--- src/rtl/rca_bist_pkg.sv ---
// rtl/rca_bist_pkg.sv - shared types and width helpers for the RCA self-test block
package rca_bist_pkg;

  typedef enum logic [2:0] {
    ST_IDLE,
    ST_APPLY,
    ST_WAIT,
    ST_CHECK,
    ST_DONE
  } state_t;

  // Vector index is {a, b, cin}
  function automatic int vec_w(input int width);
    return 2 * width + 1;
  endfunction

  // Expected result is {cout, s}
  function automatic int sum_w(input int width);
    return width + 1;
  endfunction

endpackage

--- src/rtl/rca_bist_gold.sv ---
// rtl/rca_bist_gold.sv - combinational golden adder: expected {cout, s} for a vector index
module rca_bist_gold
  import rca_bist_pkg::*;
#(
  parameter int WIDTH = 4
) (
  input  logic [vec_w(WIDTH)-1:0] i_vec,
  output logic [sum_w(WIDTH)-1:0] o_sum
);

  logic [WIDTH-1:0] w_a;
  logic [WIDTH-1:0] w_b;
  logic             w_cin;

  assign {w_a, w_b, w_cin} = i_vec;
  assign o_sum = {1'b0, w_a} + {1'b0, w_b} + {{WIDTH{1'b0}}, w_cin};

endmodule

--- src/rtl/rca_bist.sv ---
// rtl/rca_bist.sv - exhaustive sweep driver/checker for a ripple-carry adder
module rca_bist
  import rca_bist_pkg::*;
#(
  parameter int WIDTH  = 4,
  parameter int SETTLE = 1,
  parameter int ERR_W  = 16
) (
  input  logic                    clk,
  input  logic                    rst_n,
  input  logic                    start,
  output logic [WIDTH-1:0]        dut_a,
  output logic [WIDTH-1:0]        dut_b,
  output logic                    dut_cin,
  input  logic [WIDTH-1:0]        dut_s,
  input  logic                    dut_cout,
  output logic                    busy,
  output logic                    done,
  output logic                    pass,
  output logic [ERR_W-1:0]        err_count,
  output logic                    first_fail_valid,
  output logic [2*WIDTH:0]        first_fail_vec
);

  localparam int VW = vec_w(WIDTH);
  localparam int SW = sum_w(WIDTH);
  localparam int CW = (SETTLE > 1) ? $clog2(SETTLE) : 1;
  localparam logic [CW-1:0] SETTLE_LD = CW'((SETTLE > 0) ? SETTLE - 1 : 0);

  state_t           r_state;
  logic [VW-1:0]    r_v;
  logic [CW-1:0]    r_cnt;
  logic [WIDTH-1:0] r_a;
  logic [WIDTH-1:0] r_b;
  logic             r_cin;
  logic             r_busy;
  logic             r_done;
  logic             r_pass;
  logic [ERR_W-1:0] r_err;
  logic             r_ffv;
  logic [VW-1:0]    r_ffvec;

  logic [SW-1:0]    w_exp;
  logic             w_mismatch;
  logic             w_last;
  logic [ERR_W-1:0] w_err_next;

  rca_bist_gold #(.WIDTH(WIDTH)) u_gold (
    .i_vec (r_v),
    .o_sum (w_exp)
  );

  assign w_mismatch = ({dut_cout, dut_s} != w_exp);
  assign w_last     = &r_v;
  // Counter sticks at all-ones so a saturated count can never read as a pass
  assign w_err_next = (w_mismatch && !(&r_err)) ? r_err + 1'b1 : r_err;

  always_ff @(posedge clk or negedge rst_n) begin
    if (!rst_n) begin
      r_state <= ST_IDLE;
      r_v     <= '0;
      r_cnt   <= '0;
      r_a     <= '0;
      r_b     <= '0;
      r_cin   <= 1'b0;
      r_busy  <= 1'b0;
      r_done  <= 1'b0;
      r_pass  <= 1'b0;
      r_err   <= '0;
      r_ffv   <= 1'b0;
      r_ffvec <= '0;
    end else begin
      case (r_state)
        ST_IDLE, ST_DONE: begin
          if (start) begin
            r_v     <= '0;
            r_err   <= '0;
            r_ffv   <= 1'b0;
            r_ffvec <= '0;
            r_busy  <= 1'b1;
            r_done  <= 1'b0;
            r_pass  <= 1'b0;
            r_state <= ST_APPLY;
          end
        end
        ST_APPLY: begin
          {r_a, r_b, r_cin} <= r_v;
          if (SETTLE == 0) begin
            r_state <= ST_CHECK;
          end else begin
            r_cnt   <= SETTLE_LD;
            r_state <= ST_WAIT;
          end
        end
        ST_WAIT: begin
          if (r_cnt == '0) begin
            r_state <= ST_CHECK;
          end else begin
            r_cnt <= r_cnt - 1'b1;
          end
        end
        ST_CHECK: begin
          r_err <= w_err_next;
          if (w_mismatch && !r_ffv) begin
            r_ffv   <= 1'b1;
            r_ffvec <= r_v;
          end
          if (w_last) begin
            r_busy  <= 1'b0;
            r_done  <= 1'b1;
            r_pass  <= (w_err_next == '0);
            r_state <= ST_DONE;
          end else begin
            r_v     <= r_v + 1'b1;
            r_state <= ST_APPLY;
          end
        end
        default: r_state <= ST_IDLE;
      endcase
    end
  end

  assign dut_a            = r_a;
  assign dut_b            = r_b;
  assign dut_cin          = r_cin;
  assign busy             = r_busy;
  assign done             = r_done;
  assign pass             = r_pass;
  assign err_count        = r_err;
  assign first_fail_valid = r_ffv;
  assign first_fail_vec   = r_ffvec;

endmodule

--- config.mk ---
export PLATFORM = ihp-sg13g2
export DESIGN_NAME = rca_bist
export DESIGN_NICKNAME = d
export VERILOG_FILES = /design/src/rtl/rca_bist_pkg.sv /design/src/rtl/rca_bist_gold.sv /design/src/rtl/rca_bist.sv
export SDC_FILE = /design/constraint.sdc
export NUM_CORES = 1
export LEC_CHECK = 0
export BUFFER_PORTS_ARGS = -buffer_cell sg13g2_buf_4
export CAP_MARGIN = 20
export CORE_ASPECT_RATIO = 0.6
export CORE_MARGIN = 17
export CORE_UTILIZATION = 51
export DETAILED_ROUTE_END_ITERATION = 8
export PLACE_DENSITY = 0.77
export SYNTH_ARGS = -nofsm -noshare
export SYNTH_HDL_FRONTEND = slang
export SYNTH_SLANG_ARGS = --single-unit
export TNS_END_PERCENT = 100
--- constraint.sdc ---
create_clock -name clk -period 1.72 [get_ports clk]
set_input_delay 0.344 -clock clk [delete_from_list [all_inputs] [get_ports clk]]
set_output_delay 0.344 -clock clk [all_outputs]
set_load 0.02 [all_outputs]
--- ihp-sg13g2_excerpts/config.mk ---
# Excerpt of ihp-sg13g2/config.mk
# The design's config.mk overrides what is set with ?=.
export DONT_USE_CELLS += \
sg13g2_lgcp_1 \
sg13g2_sighold \
sg13g2_slgcp_1 \
sg13g2_dfrbp_2
export MIN_ROUTING_LAYER    ?= Metal2
export MAX_ROUTING_LAYER    ?= Metal5
--- ihp-sg13g2_excerpts/tech.lef ---
# Excerpt of ihp-sg13g2/lef/sg13g2_tech.lef
LAYER Metal2
  TYPE ROUTING ;
  DIRECTION VERTICAL ;
  PITCH 0.48 ;
  WIDTH 0.20 ;
END Metal2
LAYER Metal3
  TYPE ROUTING ;
  DIRECTION HORIZONTAL ;
  PITCH 0.42 ;
  WIDTH 0.20 ;
END Metal3
LAYER Metal4
  TYPE ROUTING ;
  DIRECTION VERTICAL ;
  PITCH 0.48 ;
  WIDTH 0.20 ;
END Metal4
LAYER Metal5
  TYPE ROUTING ;
  DIRECTION HORIZONTAL ;
  PITCH 0.42 ;
  WIDTH 0.20 ;
END Metal5
# Excerpt of ihp-sg13g2/lef/sg13g2_stdcell.lef
SITE CoreSite
  CLASS CORE ;
  SIZE 0.48 BY 3.78 ;
END CoreSite
--- ihp-sg13g2_excerpts/setRC.tcl ---
# Excerpt of ihp-sg13g2/setRC.tcl
# kohm/um and pF/um, for estimates until the routed wires are extracted.
set_layer_rc -layer Metal2 -resistance 2.53519E-03 -capacitance 1.69121E-04
set_layer_rc -layer Metal3 -resistance 1.54329E-03 -capacitance 1.82832E-04
set_layer_rc -layer Metal4 -resistance 6.31424E-04 -capacitance 1.66454E-04
set_layer_rc -layer Metal5 -resistance 6.84051E-04 -capacitance 8.57431E-05
set_wire_rc -signal -resistance 2.07259E-03 -capacitance 1.73072E-04
set_wire_rc -clock -resistance 2.48603E-03 -capacitance 1.44812E-04
--- ihp-sg13g2_excerpts/cells.lib ---
/* An excerpt, not the whole library; the values are those that the flow read. It holds, for a
   selection of cell families, the type with the most instances after synthesis of run 1. It also
   covers part of the worst setup path after synthesis of run 1. Delay tables are given for some
   arcs of that path. Where several tables fit an arc's edges, the slowest sets its delay; tables
   that set no delay on this path are left out. Everything else is left out. */
/* ihp-sg13g2/lib/sg13g2_stdcell_typ_1p20V_25C.lib */
library (sg13g2_stdcell_typ_1p20V_25C) {
  delay_model : table_lookup;
  capacitive_load_unit (1,pf);
  leakage_power_unit : "1pW";
  time_unit : "1ns";
  voltage_unit : "1V";
  nom_temperature : 25;
  nom_voltage : 1.2;
  operating_conditions (sg13g2_stdcell_typ_1p20V_25C) {
    process : 1;
    temperature : 25;
    voltage : 1.2;
  }
  lu_table_template (TIMING_DELAY_7x7ds1) {
    variable_1 : input_net_transition;
    variable_2 : total_output_net_capacitance;
  }
  cell (sg13g2_a21oi_1) {
    area : 9.072;
    cell_leakage_power : 114.477;
    pin (Y) {
      direction : "output";
      function : "!((A1*A2)+B1)";
      max_capacitance : 0.3;
    }
    pin (A1) {
      direction : "input";
      capacitance : 0.00301392;
    }
    pin (A2) {
      direction : "input";
      capacitance : 0.00304949;
    }
    pin (B1) {
      direction : "input";
      capacitance : 0.00287829;
    }
  }
  cell (sg13g2_a221oi_1) {
    area : 14.5152;
    pin (Y) {
      direction : "output";
      function : "!((A1*A2)+(B1*B2)+C1)";
      max_capacitance : 0.3;
      timing () {
        related_pin : "B2";
        timing_sense : negative_unate;
        timing_type : combinational;
        when : "(A1 * !A2 * B1 * !C1)";
        cell_rise (TIMING_DELAY_7x7ds1) {
          index_1 ("0.0186, 0.0966, 0.174, 0.3294, 0.6408, 1.263, 2.5074");
          index_2 ("0.001, 0.0234, 0.039, 0.0648, 0.108, 0.18, 0.3");
          values ( \
            "0.107336, 0.3069, 0.444153, 0.670791, 1.05023, 1.68157, 2.73412", \
            "0.136267, 0.33759, 0.475176, 0.70241, 1.08132, 1.71433, 2.76564", \
            "0.157489, 0.364341, 0.502094, 0.729024, 1.10886, 1.74051, 2.79396", \
            "0.190059, 0.415989, 0.55627, 0.784059, 1.16386, 1.79589, 2.8489", \
            "0.23475, 0.5061, 0.657984, 0.894278, 1.27707, 1.90975, 2.9628", \
            "0.292029, 0.639331, 0.81966, 1.08393, 1.48967, 2.13348, 3.18669", \
            "0.375875, 0.83052, 1.06028, 1.38107, 1.84952, 2.54799, 3.6347" \
          );
        }
      }
    }
    pin (A1) {
      direction : "input";
      capacitance : 0.00296655;
    }
    pin (A2) {
      direction : "input";
      capacitance : 0.00300247;
    }
    pin (B1) {
      direction : "input";
      capacitance : 0.00292453;
    }
    pin (B2) {
      direction : "input";
      capacitance : 0.00302059;
    }
    pin (C1) {
      direction : "input";
      capacitance : 0.0028559;
    }
  }
  cell (sg13g2_buf_8) {
    area : 23.5872;
    pin (X) {
      direction : "output";
      function : "A";
      max_capacitance : 2.4;
      timing () {
        related_pin : "A";
        timing_sense : positive_unate;
        timing_type : combinational;
        cell_rise (TIMING_DELAY_7x7ds1) {
          index_1 ("0.0186, 0.0966, 0.174, 0.3294, 0.6408, 1.263, 2.5074");
          index_2 ("0.001, 0.1872, 0.312, 0.5184, 0.864, 1.44, 2.4");
          values ( \
            "0.0558704, 0.128711, 0.172578, 0.244419, 0.365035, 0.565099, 0.898737", \
            "0.0936785, 0.167695, 0.211413, 0.283443, 0.403843, 0.604508, 0.938082", \
            "0.118276, 0.194256, 0.23788, 0.309986, 0.430223, 0.630608, 0.964049", \
            "0.153844, 0.234287, 0.277558, 0.348997, 0.468887, 0.668695, 1.00243", \
            "0.202884, 0.292883, 0.335451, 0.406911, 0.526009, 0.725633, 1.05896", \
            "0.269509, 0.377137, 0.419155, 0.489546, 0.608051, 0.806617, 1.13888", \
            "0.359444, 0.487487, 0.536873, 0.606497, 0.725066, 0.923544, 1.25452" \
          );
        }
      }
    }
    pin (A) {
      direction : "input";
      capacitance : 0.00856578;
    }
  }
  cell (sg13g2_dfrbpq_1) {
    area : 48.9888;
    cell_leakage_power : 510.516;
    pin (Q) {
      direction : "output";
      function : "IQ";
      max_capacitance : 0.3;
    }
    pin (CLK) {
      direction : "input";
      capacitance : 0.00276968;
    }
    pin (D) {
      direction : "input";
      capacitance : 0.00141962;
    }
    pin (RESET_B) {
      direction : "input";
      capacitance : 0.00508666;
    }
    ff (IQ,IQN) {
      clear : "RESET_B'";
      clocked_on : "CLK";
      next_state : "D";
    }
  }
  cell (sg13g2_nand2_1) {
    area : 7.2576;
    cell_leakage_power : 81.2456;
    pin (Y) {
      direction : "output";
      function : "!(A*B)";
      max_capacitance : 0.3;
    }
    pin (A) {
      direction : "input";
      capacitance : 0.00288593;
    }
    pin (B) {
      direction : "input";
      capacitance : 0.00297812;
    }
  }
  cell (sg13g2_nor2_1) {
    area : 7.2576;
    cell_leakage_power : 82.9235;
    pin (Y) {
      direction : "output";
      function : "!(A+B)";
      max_capacitance : 0.3;
    }
    pin (A) {
      direction : "input";
      capacitance : 0.00304068;
    }
    pin (B) {
      direction : "input";
      capacitance : 0.00291906;
    }
  }
  cell (sg13g2_nor3_1) {
    area : 9.072;
    pin (Y) {
      direction : "output";
      function : "!(A+B+C)";
      max_capacitance : 0.3;
      timing () {
        related_pin : "A";
        timing_sense : negative_unate;
        timing_type : combinational;
        cell_rise (TIMING_DELAY_7x7ds1) {
          index_1 ("0.0186, 0.0966, 0.174, 0.3294, 0.6408, 1.263, 2.5074");
          index_2 ("0.001, 0.0234, 0.039, 0.0648, 0.108, 0.18, 0.3");
          values ( \
            "0.0767666, 0.275602, 0.412142, 0.637529, 1.01487, 1.64369, 2.69153", \
            "0.10234, 0.302984, 0.439952, 0.666129, 1.04405, 1.67329, 2.72087", \
            "0.117871, 0.324683, 0.461865, 0.68812, 1.06613, 1.6956, 2.74491", \
            "0.138629, 0.36402, 0.503558, 0.730314, 1.10864, 1.73853, 2.78774", \
            "0.162883, 0.429912, 0.579687, 0.813857, 1.19485, 1.82446, 2.87327", \
            "0.189889, 0.530382, 0.701577, 0.958264, 1.3575, 1.99605, 3.04455", \
            "0.23146, 0.67351, 0.885641, 1.18532, 1.63072, 2.31122, 3.38852" \
          );
        }
      }
    }
    pin (A) {
      direction : "input";
      capacitance : 0.00301098;
    }
    pin (B) {
      direction : "input";
      capacitance : 0.00302226;
    }
    pin (C) {
      direction : "input";
      capacitance : 0.00289876;
    }
  }
  cell (sg13g2_o21ai_1) {
    area : 9.072;
    cell_leakage_power : 126.64;
    pin (Y) {
      direction : "output";
      function : "!((A1+A2)*B1)";
      max_capacitance : 0.3;
    }
    pin (A1) {
      direction : "input";
      capacitance : 0.00337155;
    }
    pin (A2) {
      direction : "input";
      capacitance : 0.0033406;
    }
    pin (B1) {
      direction : "input";
      capacitance : 0.00320963;
    }
  }
}
=== The excerpt's cells in the synthesized netlist of run 1 ===
{| class="wikitable"
|+ Instances and area
! library cell !! count !! total area (µm²)
|-
| dfrbpq_1 || 50 || 2449.4
|-
| o21ai_1 || 47 || 426.4
|-
| nand2_1 || 42 || 304.8
|-
| nor2_1 || 22 || 159.7
|-
| a21oi_1 || 17 || 154.2
|-
| nor3_1 || 8 || 72.6
|-
| a221oi_1 || 3 || 43.5
|-
| buf_8 || 2 || 47.2
|-
| other types (25) || 120 || 1340.8
|-
| all cells || 311 || 4998.6
|}

=== Worst setup path after synthesis of run 1, arc by arc ===
Ideal clock, no wire load.

* Kind: reg-to-reg
* Launch clock arrival: 0.0000 ns

{| class="wikitable"
|+ Arc by arc
! library cell !! arc !! transitions !! input slew (ns) !! fanout !! load (pF) !! cell delay (ns) !! arrival at the output (ns)
|-
| dfrbpq_1 || CLK -> Q || rise -> rise || 0.0000 || 1 || 0.0087 || 0.1698 || 0.1698
|-
| buf_8 || A -> X || rise -> rise || 0.0467 || 10 || 0.0322 || 0.0818 || 0.2516
|-
| a21o_2 || A1 -> X || rise -> rise || 0.0307 || 2 || 0.0062 || 0.1010 || 0.3526
|-
| nand2_1 || B -> Y || rise -> fall || 0.0319 || 2 || 0.0085 || 0.0713 || 0.4239
|-
| a221oi_1 || B2 -> Y || fall -> rise || 0.0623 || 2 || 0.0102 || 0.2057 || 0.6296
|-
| mux2_2 || S -> X || rise -> rise || 0.1959 || 2 || 0.0091 || 0.1725 || 0.8020
|-
| a21oi_2 || A2 -> Y || rise -> fall || 0.0410 || 8 || 0.0322 || 0.1167 || 0.9188
|-
| nor3_1 || A -> Y || fall -> rise || 0.1114 || 3 || 0.0112 || 0.1971 || 1.1159
|-
| mux2_1 || S -> X || rise -> fall || 0.1883 || 1 || 0.0025 || 0.2004 || 1.3163
|-
| or4_1 || B -> X || fall -> fall || 0.0365 || 1 || 0.0033 || 0.1963 || 1.5125
|-
| o21ai_1 || A1 -> Y || fall -> rise || 0.0430 || 1 || 0.0014 || 0.0786 || 1.5912
|}

* Data arrival time: 1.5912 ns
* Required time: 1.5912 ns
* Path slack: 0.0001 ns

==> impl_metrics.toml, run 1 <==
[outcome]
run_status = "finished, final reports clean"

[routing]
dr_total_vias = 2483
drcViolationCount = 0
postRouteWirelength_mm = 9.792
via_per_inst = 6.177
wl_per_cell_um = 24.36
detail_route.iter0.violations = 113
dr.pass1.iters = 4
final_antenna_net_count = 0

[timing]
worst_pin_slew_ns = 0.2469
relSlewSlack_pct = 90.16
report.final.hold_viol_count = 0
fanout_violations = 0
finalCriticalPeriod_ns = 1.644
clock.fmax_mhz = 608.2
setup_viol = 0
layout_worst_path_cycle_share_pct = 95.59
clock_skew_ns = 0.01075
fin_tns_setup_ns = 0
rsz0062_at_grt = "yes"
drv_slew = 0

[yosys]
synth_xor_xnor_area_share_pct = 3.194
muxShareOfSynthArea_pct = 5.517
synth_area_leader_cell = "dfrbpq_1"
ys_top_cells_by_area = "dfrbpq_1, o21ai_1, nand2_1"
ys_warn_count = 1
ys.flop_type = "dfrbpq_1"
yosysSeqAreaShare_pct = 49.00
syn_area_sq_mm = 0.004999
synth_nets = 319
synth_compound_area_share_pct = 15.57
synth_area_per_cell_sq_um = 16.07
yosysMostFrequentCell = "dfrbpq_1"
synthDominantCellAreaShare_pct = 49.00
yosys.area_share.simple_pct = 21.78
syn_inst = 311
synth_comb_area_leader = "simple AND/OR/NAND/NOR gates"
synth_common_cells = "dfrbpq_1, o21ai_1, nand2_1"
synth.distinct_cells = 33
ys_ff_latch = 50

[global_routing]
grt_use_total_pct = 7.764
grt_overflow_total = 0
antenna_found_initial = 0
grt_max_degree = 9
grt_pass1_vias = 2555
grt_pass1_wl_mm = 15.80

[clock_network]
clkLatencyLatePin_ns = 0.25
cts_sinks = 50
cts_buffer_depth = 2
htree_levels = 3
root_buffer = "buf_4"
cts_tree = "built"
numCtsBuffers = 9
clkSlewWorstSetupHoldPaths_ns = 0.06
hold_buffers = 0

[setup_path]
slowest_delay_ns = 0.22
worstPathMaxFanout = 4
required_ns = 1.85
cp-end-kind = "register"
path_buf_inv = 1
cp.arrival_ns = 1.77
slowest_stage = "dfrbpq_2"
path_delay_family = "simple AND/OR/NAND/NOR gates"
cp_cell_sequence = "or2_1 > nand3_1 > a221oi_1 > buf_2 > mux2_2 > a21oi_2 > nor3_1 > mux2_1 > or4_1 > o21ai_1"
critPathLaunchType = "register"
path_class = "reg -> reg"

[job]
cap_violations = 0

[finish]
drive_gt1_share_pct = 20.40
antenna_cells = 0
fillers = 466
final-seq-area_sq_mm = 0.002459
multi_input_area_sq_mm = 0.002315
nets = 406
fin_area_sq_mm = 0.006060
areaGrowthSynthToFinish_pct = 21.23

[power_and_ir_drop]
powerDensity_mw_per_mm2 = 602.5
peakVddDrop_uv = 6148
leakagePower_nw = 229.4

[floorplan]
initial_core_util_pct = 54.72
die-area_sq_mm = 0.01791
io_pins = 46
core_region_area_sq_mm = 0.009136
rows = 19
tapCellCount = 0
fp.dieW_um = 161.8
die_h_um = 110.7

[placement]
placed_area_sq_mm = 0.005815
hpwl_mm = 7.637
place.gp.congestion = 0.4936
port_buffers = 45

[hold_path]
holdCritPathClass = "reg -> reg"
-- layer usage --
layer   vias up  wire length, um  GRT usage, %
Metal2     1130             4284         15.57
Metal3       61             5283         15.38
Metal1     1292                -             -
Metal5        -                0             0
Metal4        0              224             0
-- state kept, by name, indices dropped and copies added (netlist names) --
| name | count |
|---|---|
| err_count | 16 |
| first_fail_vec | 9 |
| r_v | 9 |
| dut_a | 4 |
| dut_b | 4 |
| r_state | 3 |
| busy | 1 |
| done | 1 |
| dut_cin | 1 |
| first_fail_valid | 1 |
| pass | 1 |
-- final cells by class --
type	count	area share, %
Sequential cell	50	40.57
Multi-Input combinational cell	230	38.20
Timing Repair Buffer	93	17.28
Clock buffer	9	2.156
Inverter	14	1.257
Clock inverter	6	0.5389
-- cell families (layout without fill, tap and decap cells) --
kind of cell / after synthesis / after routing
compound gates: 79 / 79
xor+xnor: 11 / 11
buf+inv: 31 / 122
flops: 50 / 50
mux: 15 / 15
simple gates: 125 / 125
-- worst paths after layout --
kind	slack, ns	from	cells after the start	to
worst max-delay path	0.08	r_v[6]	10	pass
worst min-delay path	0.28	r_state[2]	1	r_state[1]
worst max register to register	0.08	r_v[6]	10	pass
worst min register to register	0.28	r_state[2]	1	r_state[1]
max in group asynchronous	0.95	rst_n	3	dut_b[0]
min in group asynchronous	0.29	rst_n	1	err_count[15]
-- power breakdown --
| group | total [mW] | switching, mW | internal (mW) |
|---|---|---|---|
| Combinational | 1.21 | 0.694 | 0.515 |
| Clock | 0.475 | 0.272 | 0.203 |
| Sequential | 1.97 | 0.116 | 1.85 |
-- through the flow --
stage          util, %  power [mW]  cells  hold slack, ns  worst slack [ns]
2_1_floorplan        -       2.750    311          0.2554        0.00007083
3_3_place_gp     63.65       3.129    383          0.2714           0.06461
3_5_place_dp     63.65       3.155    383          0.2748        -0.0003207
4_1_cts          65.46       3.619    398          0.2834           0.01371
5_1_grt          66.34       3.845    402          0.2651          -0.03222
6_report         66.34       3.651    402          0.2815           0.07589
-- timing repair --
action                                  CTS  global route
endpoints found under the setup margin    1            34
endpoints found under the hold margin     0             0
setup buffers                             0             4
pin swaps                                 0            12
cloned                                    0             0
resized for setup                         1            16
-- layout by cell type (no fill, tap or decap), types with 3 or more instances in the layout --
master    netlist  layout
buf_1          10      37
and2_1          6       5
a21o_1          7       7
nand3_1        15      15
dfrbpq_2        0       5
xnor2_1        10      10
nor2_1         22      22
nand2b_1        5       5
nand2_1        42      41
mux2_1         13      13
inv_1          14      20
buf_4           1      56
o21ai_1        47      47
buf_2           4       8
dfrbpq_1       50      45
nor2b_1         4       4
a21oi_1        17      16
nor3_1          8       8
a221oi_1        3       3
nand4_1         5       5
or2_1           6       6
and3_1          3       3
Note: power is estimated with default switching activity, not from simulation.
==> run 2: changes to the inputs <==
Settings changed: PLACE_DENSITY 0.77 to not set, PLACE_DENSITY_LB_ADDON set to 0.1.
==> run 2 against run 1 <==
Compared with the run above: first-iteration DRC count rose by 16%; die area unchanged; worst hold slack gained 0.024 ns; non-clock buffer count rose by 19; routed wire length grew 6.7%; design area is 3.2% higher; clock skew is 0.0047 ns lower; fmax shrank 2.6%; clock power is 1% lower; critical path type unchanged.
==> impl_metrics.toml, run 2 (synthesis gave the netlist of run 1 again) <==
[timing]
worst_pin_slew_ns = 0.2605
fin_tns_setup_ns = 0
fanout_violations = 0
relSlewSlack_pct = 89.61
clock_skew_ns = 0.006036
layout_worst_path_cycle_share_pct = 98.19
drv_slew = 0
rsz0062_at_grt = "yes"
setup_viol = 0
report.final.hold_viol_count = 0
setup_slack_ns = 0.03118
finalCriticalPeriod_ns = 1.689
clock.fmax_mhz = 592.1

[finish]
areaGrowthSynthToFinish_pct = 25.12
final_common_cell = "buf_1"
nets = 425
largest_reg_flops = 16
drive_gt1_share_pct = 19.71
final_cell_mix = "buf_1, buf_4, o21ai_1, dfrbpq_1, nand2_1"
fin_area_sq_mm = 0.006254
fin_util_pct = 68.46
antenna_cells = 0

[clock_network]
hold_buffers = 0
root_buffer = "buf_4"
cts_sinks = 50
cts_tree = "built"
cts_buffer_depth = 2
numCtsBuffers = 9
htree_levels = 3
clkLatencyLatePin_ns = 0.24
clkSlewWorstSetupHoldPaths_ns = 0.05

[routing]
final_antenna_net_count = 0
dr_wl_metal3_mm = 5.376
wl_metal2_mm = 4.821
detail_route.iter0.violations = 131
dr_total_vias = 2550
via_per_inst = 6.057
postRouteWirelength_mm = 10.44
drcViolationCount = 0
wl_metal4_um = 246
dr.pass1.iters = 4
wl_per_cell_um = 24.81

[floorplan]
fp.dieW_um = 161.8
rows = 19
io_pins = 46
core_region_area_sq_mm = 0.009136
die-area_sq_mm = 0.01791
die_h_um = 110.7
initial_core_util_pct = 54.72
tapCellCount = 0

[hold_path]
holdCritPathClass = "in -> async"

[power_and_ir_drop]
peakVddDrop_uv = 5674
clock_power_share_pct = 12.5
p_total_mw = 3.750
leakagePower_nw = 215.7
switchingPower_mw = 1.120
p_comb_share_pct = 35.2
internal-power_mw = 2.630
powerDensity_mw_per_mm2 = 599.6
p_seq_share_pct = 52.3
switching_share_pct = 29.87

[placement]
place.gp.congestion = 0.4723
place_ws_ns = -0.02554
placed_area_sq_mm = 0.005900
hpwl_mm = 8.000
port_buffers = 45

[setup_path]
cp.arrival_ns = 1.81
slowest_stage = "a221oi_1"
path_class = "reg -> reg"
slowest_delay_ns = 0.24
worstPathMaxFanout = 4
cp-end-kind = "register"
required_ns = 1.84
critPathLaunchType = "register"
cp_cell_sequence = "a21o_2 > nand3_1 > a221oi_1 > mux2_2 > a21oi_2 > buf_8 > nor4_2 > buf_2 > buf_1 > nand3b_1 > nand2_1"

[global_routing]
antenna_found_initial = 0
grt_pass1_vias = 2559
grt_max_degree = 9
grt_overflow_total = 0
grt_use_total_pct = 7.981
grt_pass1_wl_mm = 16.27

[job]
cap_violations = 0

[outcome]
run_status = "finished, final reports clean"
==> run 2: cell count changes in the layout (fill, tap and decap cells not counted), sizes merged <==
cell | previous run | this run
buf | 102 | 121
==> run 2: final timing paths <==
kind | end | depth (start not counted) | start | slack, ns
hold reg to reg | first_fail_vec[6] | 2 | first_fail_vec[6] | 0.31
min in group clk | first_fail_vec[6] | 2 | first_fail_vec[6] | 0.31
max in group asynchronous | done | 3 | rst_n | 0.88
hold / removal | err_count[13] | 1 | rst_n | 0.31
setup reg to reg | err_count[7] | 11 | r_v[1] | 0.03
setup / recovery | err_count[7] | 11 | r_v[1] | 0.03
==> run 2: power by group through the flow <==
stage               logic, mW  clock network, mW  registers, mW
finish                   1.32              0.468           1.96
global route             1.44              0.513           1.98
CTS                      1.24              0.479           1.96
detailed placement       1.21                  0           1.99
global placement         1.19                  0           1.98
floorplan               0.725                  0           2.02
==> run 2: cell type report <==
| type | instances | area (sq um) |
|---|---|---|
| clock inverter | 6 | 32.66 |
| clock buffer | 9 | 130.6 |
| fill | 459 | 2881 |
| multi-input combinational | 230 | 2324 |
| inverter | 14 | 76.20 |
| timing repair buffer | 112 | 1234 |
| sequential | 50 | 2457 |
==> run 2: what timing repair did <==
item                       4_1_cts  5_1_grt
gates resized for setup          6       12
pin swaps                        8       19
setup buffers                    5       10
cloned                           0        0
setup endpoints to repair        7       29
==> run 2: critical path: cells and delay by family, from the launching register on <==
kind	cells	cell delay [ns]
buf+inv	3	0.32
mux	1	0.19
simple gates	4	0.39
compound gates	3	0.47
flops	1	0.20
==> run 2: layer usage <==
layer   vias to the layer above  global-route usage, %  part of all wire (%)
Metal1                     1331                      -                     -
Metal2                     1162                  17.38                    46
Metal3                       57                  14.77                    51
Metal4                        0                      0                   2.4
Metal5                        -                      0                     0
==> run 2: metrics by stage <==
| step | cells | hold WS [ns] |
|---|---|---|
| after global routing | 421 | 0.2895 |
| after global placement | 392 | 0.2739 |
| after detailed placement | 392 | 0.2916 |
| after CTS | 412 | 0.3036 |
| after floorplan | 311 | 0.2554 |
| final | 421 | 0.3056 |
==> run 3: changes to the inputs <==
Settings changed: CORE_UTILIZATION 51 to 57.
Clock period 1.72 ns to 1.9 ns, I/O delays scaled along.
==> run 3 against run 2 <==
Compared with the run above: via count fell by 3.5%; cell count fell by 8.3%; setup slack improved by 0.084 ns; critical endpoint is now err_count[9]; largest power group unchanged; highest routed layer unchanged.
==> impl_metrics.toml, run 3 (synthesis gave the netlist of run 1 again) <==
[finish]
largest_reg_flops = 16
final_cell_mix = "buf_4, dfrbpq_1, o21ai_1, nand2_1, buf_1"
final-seq-area_sq_mm = 0.002453
areaGrowthSynthToFinish_pct = 18.00
final_common_cell = "buf_4"
nets = 390
fillers = 379
drive_gt1_share_pct = 17.88
antenna_cells = 0
multi_input_area_sq_mm = 0.002317

[hold_path]
min_delay_path_depth = 1
holdCritPathClass = "reg -> reg"

[floorplan]
tapCellCount = 0
rows = 18
io_pins = 46
die-area_sq_mm = 0.01650
fp.dieW_um = 154.9
initial_core_util_pct = 60.98
core_region_area_sq_mm = 0.008197
die_h_um = 106.5

[setup_path]
path_class = "reg -> reg"
cp.arrival_ns = 1.91
crit_end = "err_count[9]"
worstPathMaxFanout = 7
r2r_slack_ns = 0.11
r2r_cells = 9
required_ns = 2.03
critPathLaunchType = "register"
rr_startpoint = "r_v[2]"
cp-end-kind = "register"
reg2reg_to = "err_count[9]"
startpoint = "r_v[2]"

[timing]
rsz0062_at_grt = "no"
setup_viol = 0
report.final.hold_viol_count = 0
clock.fmax_mhz = 560.2
worst_pin_slew_ns = 0.2787
fin_hold_ws_ns = 0.2894
relSlewSlack_pct = 88.89
fanout_violations = 0
layout_worst_path_cycle_share_pct = 93.95
clock_skew_ns = 0.008539
fin_tns_setup_ns = 0
drv_slew = 0
finalCriticalPeriod_ns = 1.785

[clock_network]
hold_buffers = 0
clkLatencyLatePin_ns = 0.23
cts_tree = "built"
numCtsBuffers = 9
cts_buffer_depth = 2
htree_levels = 3
cts_sinks = 50
clkSlewWorstSetupHoldPaths_ns = 0.05
root_buffer = "buf_4"

[placement]
place.gp.congestion = 0.4973
hpwl_mm = 7.554
port_buffers = 45

[global_routing]
grt_use_total_pct = 8.290
grt_overflow_total = 0
grt_pass1_wl_mm = 15.59
grt_max_degree = 9
grt_pass1_vias = 2539
antenna_found_initial = 0

[routing]
via_per_inst = 6.373
dr.pass1.iters = 4
detail_route.iter0.violations = 166
final_antenna_net_count = 0
postRouteWirelength_mm = 9.672
dr_total_vias = 2460
drcViolationCount = 0
wl_per_cell_um = 25.06

[power_and_ir_drop]
peakVddDrop_uv = 17540
leakagePower_nw = 179.8
powerDensity_mw_per_mm2 = 549.6

[job]
cap_violations = 0

[outcome]
run_status = "finished, final reports clean"
==> run 3: changes by cell type in the layout (fill, tap and decap cells not counted), sizes merged <==
| cell | change |
|---|---|
| buf | -35 |
==> run 3: cell type report <==
type                    instances  area share (%)
clock buffers                   9           2.215
clock inverters                 6          0.5537
inverters                      14           1.292
multi-input cells             230           39.28
flip-flops and latches         50           41.59
repair buffers                 77           15.07
==> run 3: per-stage QoR <==
stage	std cells	setup slack (ns)	total power, mW	instance area, sq um	util (%)
6_report	386	0.1149	3.242	5899	71.96
5_1_grt	386	0.003145	3.413	5899	71.96
4_1_cts	384	0.02693	3.231	5864	71.54
3_5_place_dp	369	0.04779	2.818	5701	69.54
3_3_place_gp	369	0.1067	2.793	5701	69.54
2_1_floorplan	311	0.1801	2.489	4999	-
==> run 3: layer usage <==
layer | vias up | part of all wire [%] | track usage, % | routed length [um]
Metal1 | 1262 | - | - | -
Metal2 | 1131 | 46 | 18.70 | 4413
Metal3 | 67 | 52 | 14.91 | 5022
Metal4 | 0 | 2.4 | 0 | 236
Metal5 | - | 0 | 0 | 0
==> run 3: worst min path at each step <==
stage	from	to	slack [ns]
4_1_cts	r_state[2]	r_state[1]	0.29
3_5_place_dp	r_state[2]	r_state[1]	0.28
3_3_place_gp	r_state[2]	r_state[1]	0.27
6_report	r_state[2]	r_state[1]	0.29
2_1_floorplan	r_state[2]	r_state[1]	0.26
5_1_grt	r_state[2]	r_state[1]	0.30
==> run 3: repair_timing <==
action,in CTS,in global routing
resized for setup,0,6
endpoints found under the setup margin,0,21
setup buffers,0,2
==> run 3: worst max-delay path: stages (launching register included) <==
cell      delay (ns)
dfrbpq_2        0.23
or2_1           0.11
nand3_1         0.10
a221oi_1        0.24
mux2_2          0.18
a21oi_2         0.11
nor4_2          0.29
nand3_1         0.16
a21o_1          0.14
a21o_1          0.11
==> run 3: power breakdown <==
part	switching, mW	internal (mW)
clock	0.235	0.184
combinational	0.602	0.427
sequential	0.118	1.67
